File: src/rtl/fetch_seq_pkg.sv
// Shared definitions for the fetch sequencer: FSM encoding, instruction-register
// field positions and default geometry.
package fetch_seq_pkg;

    localparam int DEF_PROG_LEN = 4;
    localparam int DEF_ADDR_W   = 2;

    localparam int IR_W        = 8;
    localparam int IR_RD1_MSB  = 7;
    localparam int IR_RD1_LSB  = 6;
    localparam int IR_RD2_MSB  = 5;
    localparam int IR_RD2_LSB  = 4;
    localparam int IR_WR_MSB   = 3;
    localparam int IR_WR_LSB   = 2;
    localparam int IR_WE_BIT   = 1;
    localparam int IR_RSVD_BIT = 0;

    typedef enum logic [1:0] {
        ST_IDLE  = 2'd0,
        ST_FETCH = 2'd1,
        ST_EXEC  = 2'd2,
        ST_DONE  = 2'd3
    } fsm_state_e;

    function automatic logic is_busy_state(input fsm_state_e st);
        return (st == ST_FETCH) || (st == ST_EXEC);
    endfunction

endpackage

File: src/rtl/instr_decode.sv
// Splits the instruction register into register-file addresses and the write bit.
// Bit 0 is reserved and deliberately ignored.
module instr_decode
    import fetch_seq_pkg::*;
(
    input  logic [IR_W-1:0] ir,
    output logic [1:0]      rd_addr1,
    output logic [1:0]      rd_addr2,
    output logic [1:0]      wr_addr,
    output logic            we_bit
);

    logic unused_rsvd_s;

    assign rd_addr1      = ir[IR_RD1_MSB:IR_RD1_LSB];
    assign rd_addr2      = ir[IR_RD2_MSB:IR_RD2_LSB];
    assign wr_addr       = ir[IR_WR_MSB:IR_WR_LSB];
    assign we_bit        = ir[IR_WE_BIT];
    assign unused_rsvd_s = ir[IR_RSVD_BIT];

endmodule

File: src/rtl/fetch_sequencer.sv
// Instruction fetch/execute sequencer: walks the program counter over a fixed-length
// program, latches each instruction and presents decoded register-file controls.
module fetch_sequencer
    import fetch_seq_pkg::*;
#(
    parameter int PROG_LEN = DEF_PROG_LEN,
    parameter int ADDR_W   = DEF_ADDR_W
) (
    input  logic              clk,
    input  logic              rst,
    input  logic              start,
    input  logic              loop,
    input  logic              stall,
    output logic [ADDR_W-1:0] im_addr,
    output logic              im_cs,
    input  logic [IR_W-1:0]   im_data,
    output logic [1:0]        rd_addr1,
    output logic [1:0]        rd_addr2,
    output logic [1:0]        wr_addr,
    output logic              rf_we,
    output logic              busy,
    output logic              done
);

    localparam logic [ADDR_W-1:0] LAST_ADDR = ADDR_W'(PROG_LEN - 1);

    fsm_state_e        state_r;
    fsm_state_e        next_state_s;
    logic [ADDR_W-1:0] pc_r;
    logic [ADDR_W-1:0] pc_next_s;
    logic [IR_W-1:0]   ir_r;
    logic              ir_load_s;
    logic              im_cs_r;
    logic              busy_r;
    logic              done_r;
    logic              we_bit_s;

    // Next-state, program-counter and IR-load decisions
    always_comb begin
        next_state_s = state_r;
        pc_next_s    = pc_r;
        ir_load_s    = 1'b0;
        case (state_r)
            ST_IDLE: begin
                if (start) begin
                    next_state_s = ST_FETCH;
                    pc_next_s    = {ADDR_W{1'b0}};
                end else begin
                    next_state_s = ST_IDLE;
                end
            end
            ST_FETCH: begin
                if (stall) begin
                    next_state_s = ST_FETCH;
                end else begin
                    next_state_s = ST_EXEC;
                    ir_load_s    = 1'b1;
                end
            end
            ST_EXEC: begin
                // The counter only wraps through the loop path, never by overflow
                if (stall) begin
                    next_state_s = ST_EXEC;
                end else if (pc_r != LAST_ADDR) begin
                    next_state_s = ST_FETCH;
                    pc_next_s    = pc_r + ADDR_W'(1'b1);
                end else if (loop) begin
                    next_state_s = ST_FETCH;
                    pc_next_s    = {ADDR_W{1'b0}};
                end else begin
                    next_state_s = ST_DONE;
                end
            end
            ST_DONE: begin
                next_state_s = ST_IDLE;
            end
            default: begin
                next_state_s = ST_IDLE;
            end
        endcase
    end

    // State, PC, IR and registered status outputs
    always_ff @(posedge clk) begin
        if (rst) begin
            state_r <= ST_IDLE;
            pc_r    <= {ADDR_W{1'b0}};
            ir_r    <= 8'h00;
            im_cs_r <= 1'b0;
            busy_r  <= 1'b0;
            done_r  <= 1'b0;
        end else begin
            state_r <= next_state_s;
            pc_r    <= pc_next_s;
            if (ir_load_s) begin
                ir_r <= im_data;
            end else begin
                ir_r <= ir_r;
            end
            im_cs_r <= (next_state_s == ST_FETCH);
            busy_r  <= is_busy_state(next_state_s);
            done_r  <= (next_state_s == ST_DONE);
        end
    end

    instr_decode u_decode (
        .ir       (ir_r),
        .rd_addr1 (rd_addr1),
        .rd_addr2 (rd_addr2),
        .wr_addr  (wr_addr),
        .we_bit   (we_bit_s)
    );

    // Write strobe must react to stall in the same cycle, so it is gated rather than registered
    assign rf_we   = we_bit_s & (state_r == ST_EXEC) & ~stall & ~rst;
    assign im_addr = pc_r;
    assign im_cs   = im_cs_r;
    assign busy    = busy_r;
    assign done    = done_r;

endmodule

File: config.mk
export PLATFORM = ihp-sg13g2
export DESIGN_NAME = fetch_sequencer
export DESIGN_NICKNAME = d
export VERILOG_FILES = /design/src/rtl/fetch_seq_pkg.sv /design/src/rtl/instr_decode.sv /design/src/rtl/fetch_sequencer.sv
export SDC_FILE = /design/constraint.sdc
export NUM_CORES = 1
export LEC_CHECK = 0
export ABC_AREA = 0
export ABC_CLOCK_PERIOD_IN_PS = 1100
export BUFFER_PORTS_ARGS = -buffer_cell sg13g2_buf_2
export CAP_MARGIN = 10
export CORE_AREA = 18 18 81 84
export CTS_CLUSTER_DIAMETER = 60
export DETAILED_ROUTE_END_ITERATION = 16
export DIE_AREA = 0 0 99 102
export PLACE_DENSITY = 0.59
export SYNTH_ARGS = -nofsm -noshare
export SYNTH_HDL_FRONTEND = slang
export SYNTH_SLANG_ARGS = --single-unit
File: constraint.sdc
create_clock -name clk -period 1.1 [get_ports clk]
set_clock_uncertainty 0.2 [all_clocks]
set_input_delay 0.22 -clock clk [delete_from_list [all_inputs] [get_ports clk]]
set_output_delay 0.22 -clock clk [all_outputs]
set_load 0.03 [all_outputs]
Word-level counts from Yosys, hierarchy flattened
Cells that the tools add are included.
W data, S select, Z words.
{"block": "word_totals", "register_bits": 15, "inputBits": 13}
{"block": "classes", "n_mux": 13, "n_eq_ne": 10, "reduce_logical": 4, "bitwise_logic": 5, "addsub": 1}
{"operator": "$mux W2", "n": 8}
{"operator": "$eq A2 B2 Y1 const B", "n": 4}
{"operator": "$pmux W2 S4", "n": 1}
{"operator": "$ne A2 B2 Y1 const B", "n": 3}
{"operator": "$eq A2 B1 Y1 const B", "n": 2}
{"operator": "$pmux W2 S2", "n": 1}
{"operator": "$reduce_and A4 Y1", "n": 1}
{"operator": "$and A1 B1 Y1", "n": 3}
{"operator": "$mux W1", "n": 3}
{"operator": "$ne A3 B3 Y1 const B", "n": 1}
{"operator": "$add A2 B1 Y2 const B", "n": 1}
{"operator": "$logic_not A2 Y1", "n": 1}
{"operator": "$not A1 Y1", "n": 2}
{"operator": "$reduce_bool A2 Y1", "n": 1}
{"operator": "$logic_or A1 B1 Y1", "n": 1}

Longest topological paths before layout
Gate-level depths: netlist of the first run.
{"block": "depth", "depth_word": 6, "ltp_mapped": 4, "ltp_nobuf": 3}

Modules after synthesis
Synthesis of the first run repeated with hierarchy kept, for this count alone.
{"block": "hier_totals", "hier_cells": 82, "hier_area_um2": 1335.4}
{"mod": "fetch_sequencer", "n_inst": 1, "cells_per_inst": 75, "area_per_inst_um2": 1284.6}
{"mod": "instr_decode", "n_inst": 1, "cells_per_inst": 7, "area_per_inst_um2": 50.8}

Least setup slack after synthesis of the first run
Ideal clock, no wire load.
{"block": "synth_path", "path_type": "input -> output", "startpoint": "in rst", "endpoint": "out rf_we", "t_required_ns": 0.680, "arrival_ns": 0.798, "cell_stages": 2, "slack_ns": -0.118, "cell_sequence": "buf_1 -> nor4_1"}
{"block": "synth_between", "elab_chain_len": 2}
{"item": "start: declaration", "line": "fetch_sequencer.sv:10", "rtl": "input logic rst,"}
{"item": "$not A1 Y1", "line": "fetch_sequencer.sv:115", "rtl": "assign rf_we = we_bit_s & (state_r == ST_EXEC) & ~stall & ~rst;"}
{"item": "$and A1 B1 Y1", "line": "fetch_sequencer.sv:115"}
{"item": "end: declaration", "line": "fetch_sequencer.sv:20", "rtl": "output logic rf_we,"}
No other way between the ends.

Worst setup path in the final report of the first run
{"block": "layout_path", "startpoint": "reg state_r[0]", "endpoint": "reg im_cs_r (netlist: im_cs)"}
{"block": "layout_between", "elab_chain_len": 3, "word_cells_on_any_way": 6, "classes_between": "4 x eq/ne; 1 x mux; 1 x reduce/logical"}
{"item": "start: declaration", "line": "fetch_sequencer.sv:27", "rtl": "fsm_state_e state_r;"}
{"item": "start signal: assignment", "line": "fetch_sequencer.sv:93", "rtl": "state_r <= next_state_s;"}
{"item": "$eq A2 B2 Y1, or another cell as far along", "line": "fetch_sequencer.sv:43", "rtl": "case (state_r)"}
{"item": "$pmux W2 S4 (*)", "line": "fetch_sequencer.sv:43"}
{"item": "$eq A2 B1 Y1 (*)", "line": "fetch_sequencer.sv:100", "rtl": "im_cs_r <= (next_state_s == ST_FETCH);"}
{"item": "end signal: assignment", "line": "fetch_sequencer.sv:100"}
{"item": "end: declaration", "line": "fetch_sequencer.sv:33", "rtl": "logic im_cs_r;"}
Mark *: on every way between the ends. The rest lies on a longest branch, timed or not.
A chain may end at the register's enable or synchronous reset.

==> out/metrics.cfg, run 1 <==
[final_layout]
final_cells=122
area_growth_pct=34.9
final_cell_mix=30 x buf_2, 14 x tiehi, 12 x dfrbpq_1, 11 x o21ai_1, 10 x a21oi_1
fillers=258
final_common_cell=buf_2
stdcell_area_um2=1720
finalNetCount=137
antenna_cells=0
drive_above_1_share=0.336

[job]
cap_viol_max_count=0

[power]
power_density_nw_per_um2=581
vdd.ir_drop.worst_mv=3.29
leakagePower_uw=0.150
p_clk_frac=0.153
switching_share=0.175
p_comb_frac=0.128
power.switching_uw=175
seq_power_share=0.719
p_int_uw=824

[detailed_routing]
route.detailed.drc=0
totalWireLength_um=2620
vias=628
dr.pass1.iters=4
viasPerCell=5.15
drt_iter0_markers=58
antenna_left=0
avgRoutedWirePerCell_um=21.5

[worst_setup_path]
cp-start-kind=flop
worstPathRequired_ps=960
crit_fanout=6
cp-end-kind=flop
critPathKind=flop to flop
arrival_ps=1000

[die]
row_count=17
start_util=0.318
io_pins=25
tapcell.inserted=0
core_area_um2=4010
die_h_um=102
die_area_um2=10100
die_x_um=99

[synth]
ys_seq_area_frac=0.538
syn_area_um2=1270
synthDistinctLibCells=25
synthCells=70
yosys_warnings=1
ys_seq_elements=14
synth.area.top_cells=dfrbpq_1 54%, o21ai_1 7.8%, a21oi_1 7.1%
avgSynthCellArea_um2=18.2
synth_top_area_cell=dfrbpq_1
netlist.area_leader.share=0.538

[min_path]
hold_class=input pin to flop

[sta]
max_slew_margin=0.940
hold_ws_ps=12.2
worstMarginPinSlew_ps=151
finalMaxSlewViolations=0
rsz0062_at_grt=yes
fin_crit_ps=1140
max_freq_ghz=0.875
final_hold_viol_count=0
period_share=1.04
setup_ws_ps=-42.4
setup_viol=2
drv_fanout=0

[placement]
gp_congestion=0.509
post_dp_cell_area_um2=1600
placedCellCount=111
dp_slack_ps=34.1
dpl.hpwl_um=2030
io_buffer_count=23

[clock_network]
clkLatencyLatePin_ps=170
numCtsBuffers=3
cts_sinks=14
tritoncts=done
clock_path_buffers=2
root_buffer=buf_2
clk_pin_slew_worst_paths_ps=80
htreeDepth=1

[grt]
grt_pass1_wl_um=4290
antenna_found_initial=0
grt_pass1_vias=665
grt_overflow=0
grtUsageTotal=0.0389
grt_max_degree=9

[outcome]
violations=setup timing
status=finished with violations

-- critical path: stages (launching register included) --
cell and delay (ps):
dfrbpq_2 200, buf_1 120, nor2b_2 130, buf_2 90, nor4_2 150, and3_1 140
-- sequential cells by signal, indices dropped and copies added (netlist names) --
name     flops
im_addr      2
im_cs        1
state_r      2
done         1
busy         1
ir_r         7
-- final timing paths --
path	end	slack [ps]	start	depth (start not counted)
max reg2reg	im_cs	-40	state_r[0]	5
max	im_cs	-40	state_r[0]	5
min	ir_r[6]	10	im_data[6]	3
min reg2reg	ir_r[2]	120	ir_r[2]	2
-- logic make-up (layout without fill, tap and decap cells) --
| kind of cell | count (synthesis) | in the layout | synth area share |
|---|---|---|---|
| and+or+nand+nor | 27 | 27 | 0.231 |
| DFF | 14 | 14 | 0.538 |
| AOI/OAI and AO/OA | 22 | 22 | 0.158 |
| buffers and inverters | 6 | 45 | 0.0670 |
| other | 1 | 14 | 0.00570 |
-- power by group through the flow --
stage	sequential, uW	clock, uW	combinational (uW)
final	718	153	128
after global routing	716	184	142
after CTS	717	163	121
after detailed placement	735	0	111
after global placement	735	0	109
after floorplan	748	0	56.3
-- area by class of cell --
cell class / count / area [um2] / share of cell area
Clock buffer: 3 / 27.2 / 0.0158
Inverter: 3 / 18.1 / 0.0106
Multi-Input combinational cell: 49 / 515 / 0.300
Sequential cell: 14 / 689 / 0.401
Tie cell: 14 / 102 / 0.0591
Timing Repair Buffer: 39 / 367 / 0.213
-- metal layers --
metal	routed length, um	up-vias	track usage
Metal3	1040	16	0.0531
Metal1	-	355	-
Metal4	84	0	0
Metal2	1500	257	0.108
Metal5	0	-	0
-- synth_stat cells --
master,n
buf_16,1
o21ai_1,11
buf_4,1
and4_1,1
dfrbpq_1,14
and3_1,2
nand2b_1,2
nand3_1,7
nand3b_1,1
nor3_1,1
nor2b_1,3
or4_2,1
a22oi_1,1
buf_1,1
inv_2,1
and2_1,1
inv_1,2
or2_1,1
nor4_2,1
nor2_1,1
nand2b_2,1
nor2b_2,1
nor4_1,3
a21oi_1,10
tiehi,1
-- what timing repair did --
action	4_1_cts	5_1_grt
setup endpoints to repair	1	12
resized for setup	3	2
pin swaps	0	1
setup buffers	3	3
hold endpoints to repair	1	1
hold buffers	1	1
-- per-stage QoR --
stage / setup TNS (ps) / util / total power (uW)
floorplan: 0 / - / 805
global route: -757 / 0.429 / 1040
CTS: -155 / 0.416 / 1000
global placement: 0 / 0.398 / 844
finish: -84.2 / 0.429 / 999
detailed placement: 0 / 0.398 / 846
No activity file was read; power rests on OpenSTA's default activity.
==> run 2: changes to the inputs <==
BUFFER_PORTS_ARGS = not set   (was -buffer_cell sg13g2_buf_2)
DONT_BUFFER_PORTS = 1   (was not set)
PLACE_DENSITY = 0.52   (was 0.59)
==> run 2 against run 1 <==
The run ends with fanout limit, setup timing unresolved. Count of clock-buffer cells in the layout stayed put. Fmax is 6.3% lower. Sequential share of layout area is 3.4 points higher. Critical path type is now input pin to flop. Critical endpoint unchanged. Largest cell class unchanged.
==> out/metrics.cfg, run 2 (synthesis results as in run 1) <==
[outcome]
status=finished with violations  ; unchanged
violations=fanout limit, setup timing  ; was setup timing

[grt]
grtUsageTotal=0.0337  ; was 0.0389
grt_max_degree=16  ; was 9
grt_overflow=0  ; unchanged
grt_pass1_vias=534  ; was 665
antenna_found_initial=0  ; unchanged
grt_pass1_wl_um=3540  ; was 4290 um

[power]
power.switching_uw=167  ; was 175 uW
switching_share=0.171  ; was 0.175
seq_power_share=0.754  ; was 0.719
p_clk_frac=0.158  ; was 0.153
vdd.ir_drop.worst_mv=4.53  ; was 3.29 mV
power_density_nw_per_um2=618  ; was 581 nW/um2
p_comb_frac=0.088  ; was 0.128
p_int_uw=810  ; was 824 uW
total_power_uw=977  ; was 999 uW
leakagePower_uw=0.157  ; was 0.150 uW

[job]
cap_viol_max_count=0  ; unchanged

[final_layout]
area_growth_pct=24.1  ; was 34.9%
largest_reg_flops=7  ; unchanged
fillers=260  ; was 258
antenna_cells=0  ; unchanged
finalNetCount=115  ; was 137
multiInputGateArea_um2=506  ; was 515 um2
final_cell_mix=14 x tiehi, 13 x dfrbpq_1, 11 x o21ai_1, 10 x a21oi_1, 8 x dlygate4sd3_1  ; was 30 x buf_2, 14 x tiehi, 12 x dfrbpq_1, 11 x o21ai_1, 10 x a21oi_1
regArea_um2=688  ; was 689 um2
regMostFlops=ir_r  ; unchanged
final_common_cell=tiehi  ; was buf_2
drive_above_1_share=0.140  ; was 0.336

[sta]
setup_ws_ps=-120  ; was -42.4 ps
max_freq_ghz=0.820  ; was 0.875 GHz
hold_ws_ps=14.3  ; was 12.2 ps
tns_ps=-360  ; was -84.2 ps
worstMarginPinSlew_ps=286  ; was 151 ps
drv_fanout=1  ; was 0
final_hold_viol_count=0  ; unchanged
max_slew_margin=0.886  ; was 0.940
finalMaxSlewViolations=0  ; unchanged
rsz0062_at_grt=yes  ; unchanged
period_share=1.11  ; was 1.04
setup_viol=5  ; was 2
fin_crit_ps=1220  ; was 1140 ps

[worst_setup_path]
path_buf_inv=1  ; was 2
critical_path_depth=3  ; was 5
crit_fanout=14  ; was 6
r2r_cells=3  ; was 5
cp-start-kind=input pin  ; was flop
critPathKind=input pin to flop  ; was flop to flop
crit_chain=dlygate4sd3_1 > nor4_2 > and3_1  ; was buf_1 > nor2b_2 > buf_2 > nor4_2 > and3_1
arrival_ps=1080  ; was 1000 ps
worstPathRequired_ps=960  ; about the same
cp-end-kind=flop  ; unchanged
cp_top_family=buffers and inverters  ; was simple AND/OR/NAND/NOR gates
startpoint=rst  ; was state_r[0]
critPathSlowestCell=dlygate4sd3_1  ; was dfrbpq_2
regToRegStartpoint=state_r[1]  ; was state_r[0]
cpPeakStageDelay_ps=530  ; was 200 ps

[clock_network]
htreeDepth=1  ; unchanged
clkLatencyLatePin_ps=170  ; about the same
root_buffer=buf_2  ; unchanged
numCtsBuffers=3  ; unchanged
clock_path_buffers=2  ; unchanged
clk_pin_slew_worst_paths_ps=80  ; about the same
cts_setup_buffers=0  ; was 3
cts_sinks=14  ; unchanged
tritoncts=done  ; unchanged

[die]
die_area_um2=10100  ; unchanged
io_pins=25  ; unchanged
die_h_um=102  ; unchanged
row_count=17  ; unchanged
core_area_um2=4010  ; unchanged
tapcell.inserted=0  ; unchanged
die_x_um=99  ; unchanged
start_util=0.318  ; unchanged

[detailed_routing]
route.detailed.drc=0  ; unchanged
drt_iter0_markers=58  ; unchanged
antenna_left=0  ; unchanged
dr.pass1.iters=4  ; unchanged
vias=559  ; was 628
avgRoutedWirePerCell_um=23.9  ; was 21.5 um
viasPerCell=5.59  ; was 5.15
totalWireLength_um=2390  ; was 2620 um

[min_path]
hold_class=input pin to flop  ; unchanged
min_path_cells=2  ; was 3
min_from=start  ; was im_data[6]

[placement]
dpl.hpwl_um=1770  ; was 2030 um
io_buffer_count=0  ; was 23
gp_congestion=0.502  ; was 0.509

## run 2: cell types whose count changed in the layout (fill, tap and decap cells not counted)
cell / change
buf_2: -25
dlygate4sd3_1: +6
buf_1: -5
buf_8: +1
dfrbpq_1: +1
dfrbpq_2: -1
dlygate4sd2_1: +1
nand2b_1: +1
nand2b_2: -1
nor2b_1: +1
nor2b_2: -1
## run 2: path summary, 6_finish.rpt
check	to	slack (ps)
worst min register to register	ir_r[1]	120
worst min-delay path	busy	10
worst max-delay path	im_cs	-120
worst max register to register	im_addr[1]	50
## run 2: power groups by stage
| stage | clock network [uW] | logic, uW | registers [uW] |
|---|---|---|---|
| 3_3_place_gp | 0 | 59.3 | 752 |
| 3_5_place_dp | 0 | 59.8 | 752 |
| 5_1_grt | 180 | 95.7 | 737 |
| 2_1_floorplan | 0 | 56.3 | 748 |
| 4_1_cts | 164 | 63.3 | 737 |
| 6_report | 155 | 85.6 | 737 |
## run 2: what timing repair did
item / in CTS / in global routing
hold endpoints to repair: 14 / 14
endpoints found under the setup margin: 1 / 10
hold buffers: 1 / 8
gates resized for setup: 1 / 2
## run 2: layout make-up
type                       count  area share
tie                           14      0.0643
inverter                       3      0.0115
sequential                    14       0.435
clock buffer                   3      0.0172
timing repair buffer          17       0.152
multi-input combinational     49       0.320
## run 2: through the flow
step / instances / utilization / cell area (um2) / setup WS [ps]
finish: 100 / 0.394 / 1580 / -120
CTS: 92 / 0.362 / 1450 / -116
floorplan: 83 / - / 1380 / 51.1
global placement: 88 / 0.350 / 1400 / 65.7
global route: 100 / 0.394 / 1580 / -178
detailed placement: 88 / 0.350 / 1400 / 65.2
## run 2: routing by layer
metal	global-route usage	share of wire	vias up	wire, um
Metal1	-	-	311	-
Metal2	0.0856	0.56	239	1340
Metal3	0.0524	0.42	9	1010
Metal4	0	0.016	0	39
Metal5	0	0	-	0
## run 2: worst register-to-register path, delay by kind of cell, from the launching register on
family / cells / stage delay [ps]
AND/OR/NAND/NOR: 2 / 370
AO/OA/AOI/OAI: 1 / 110
flip-flops: 1 / 240
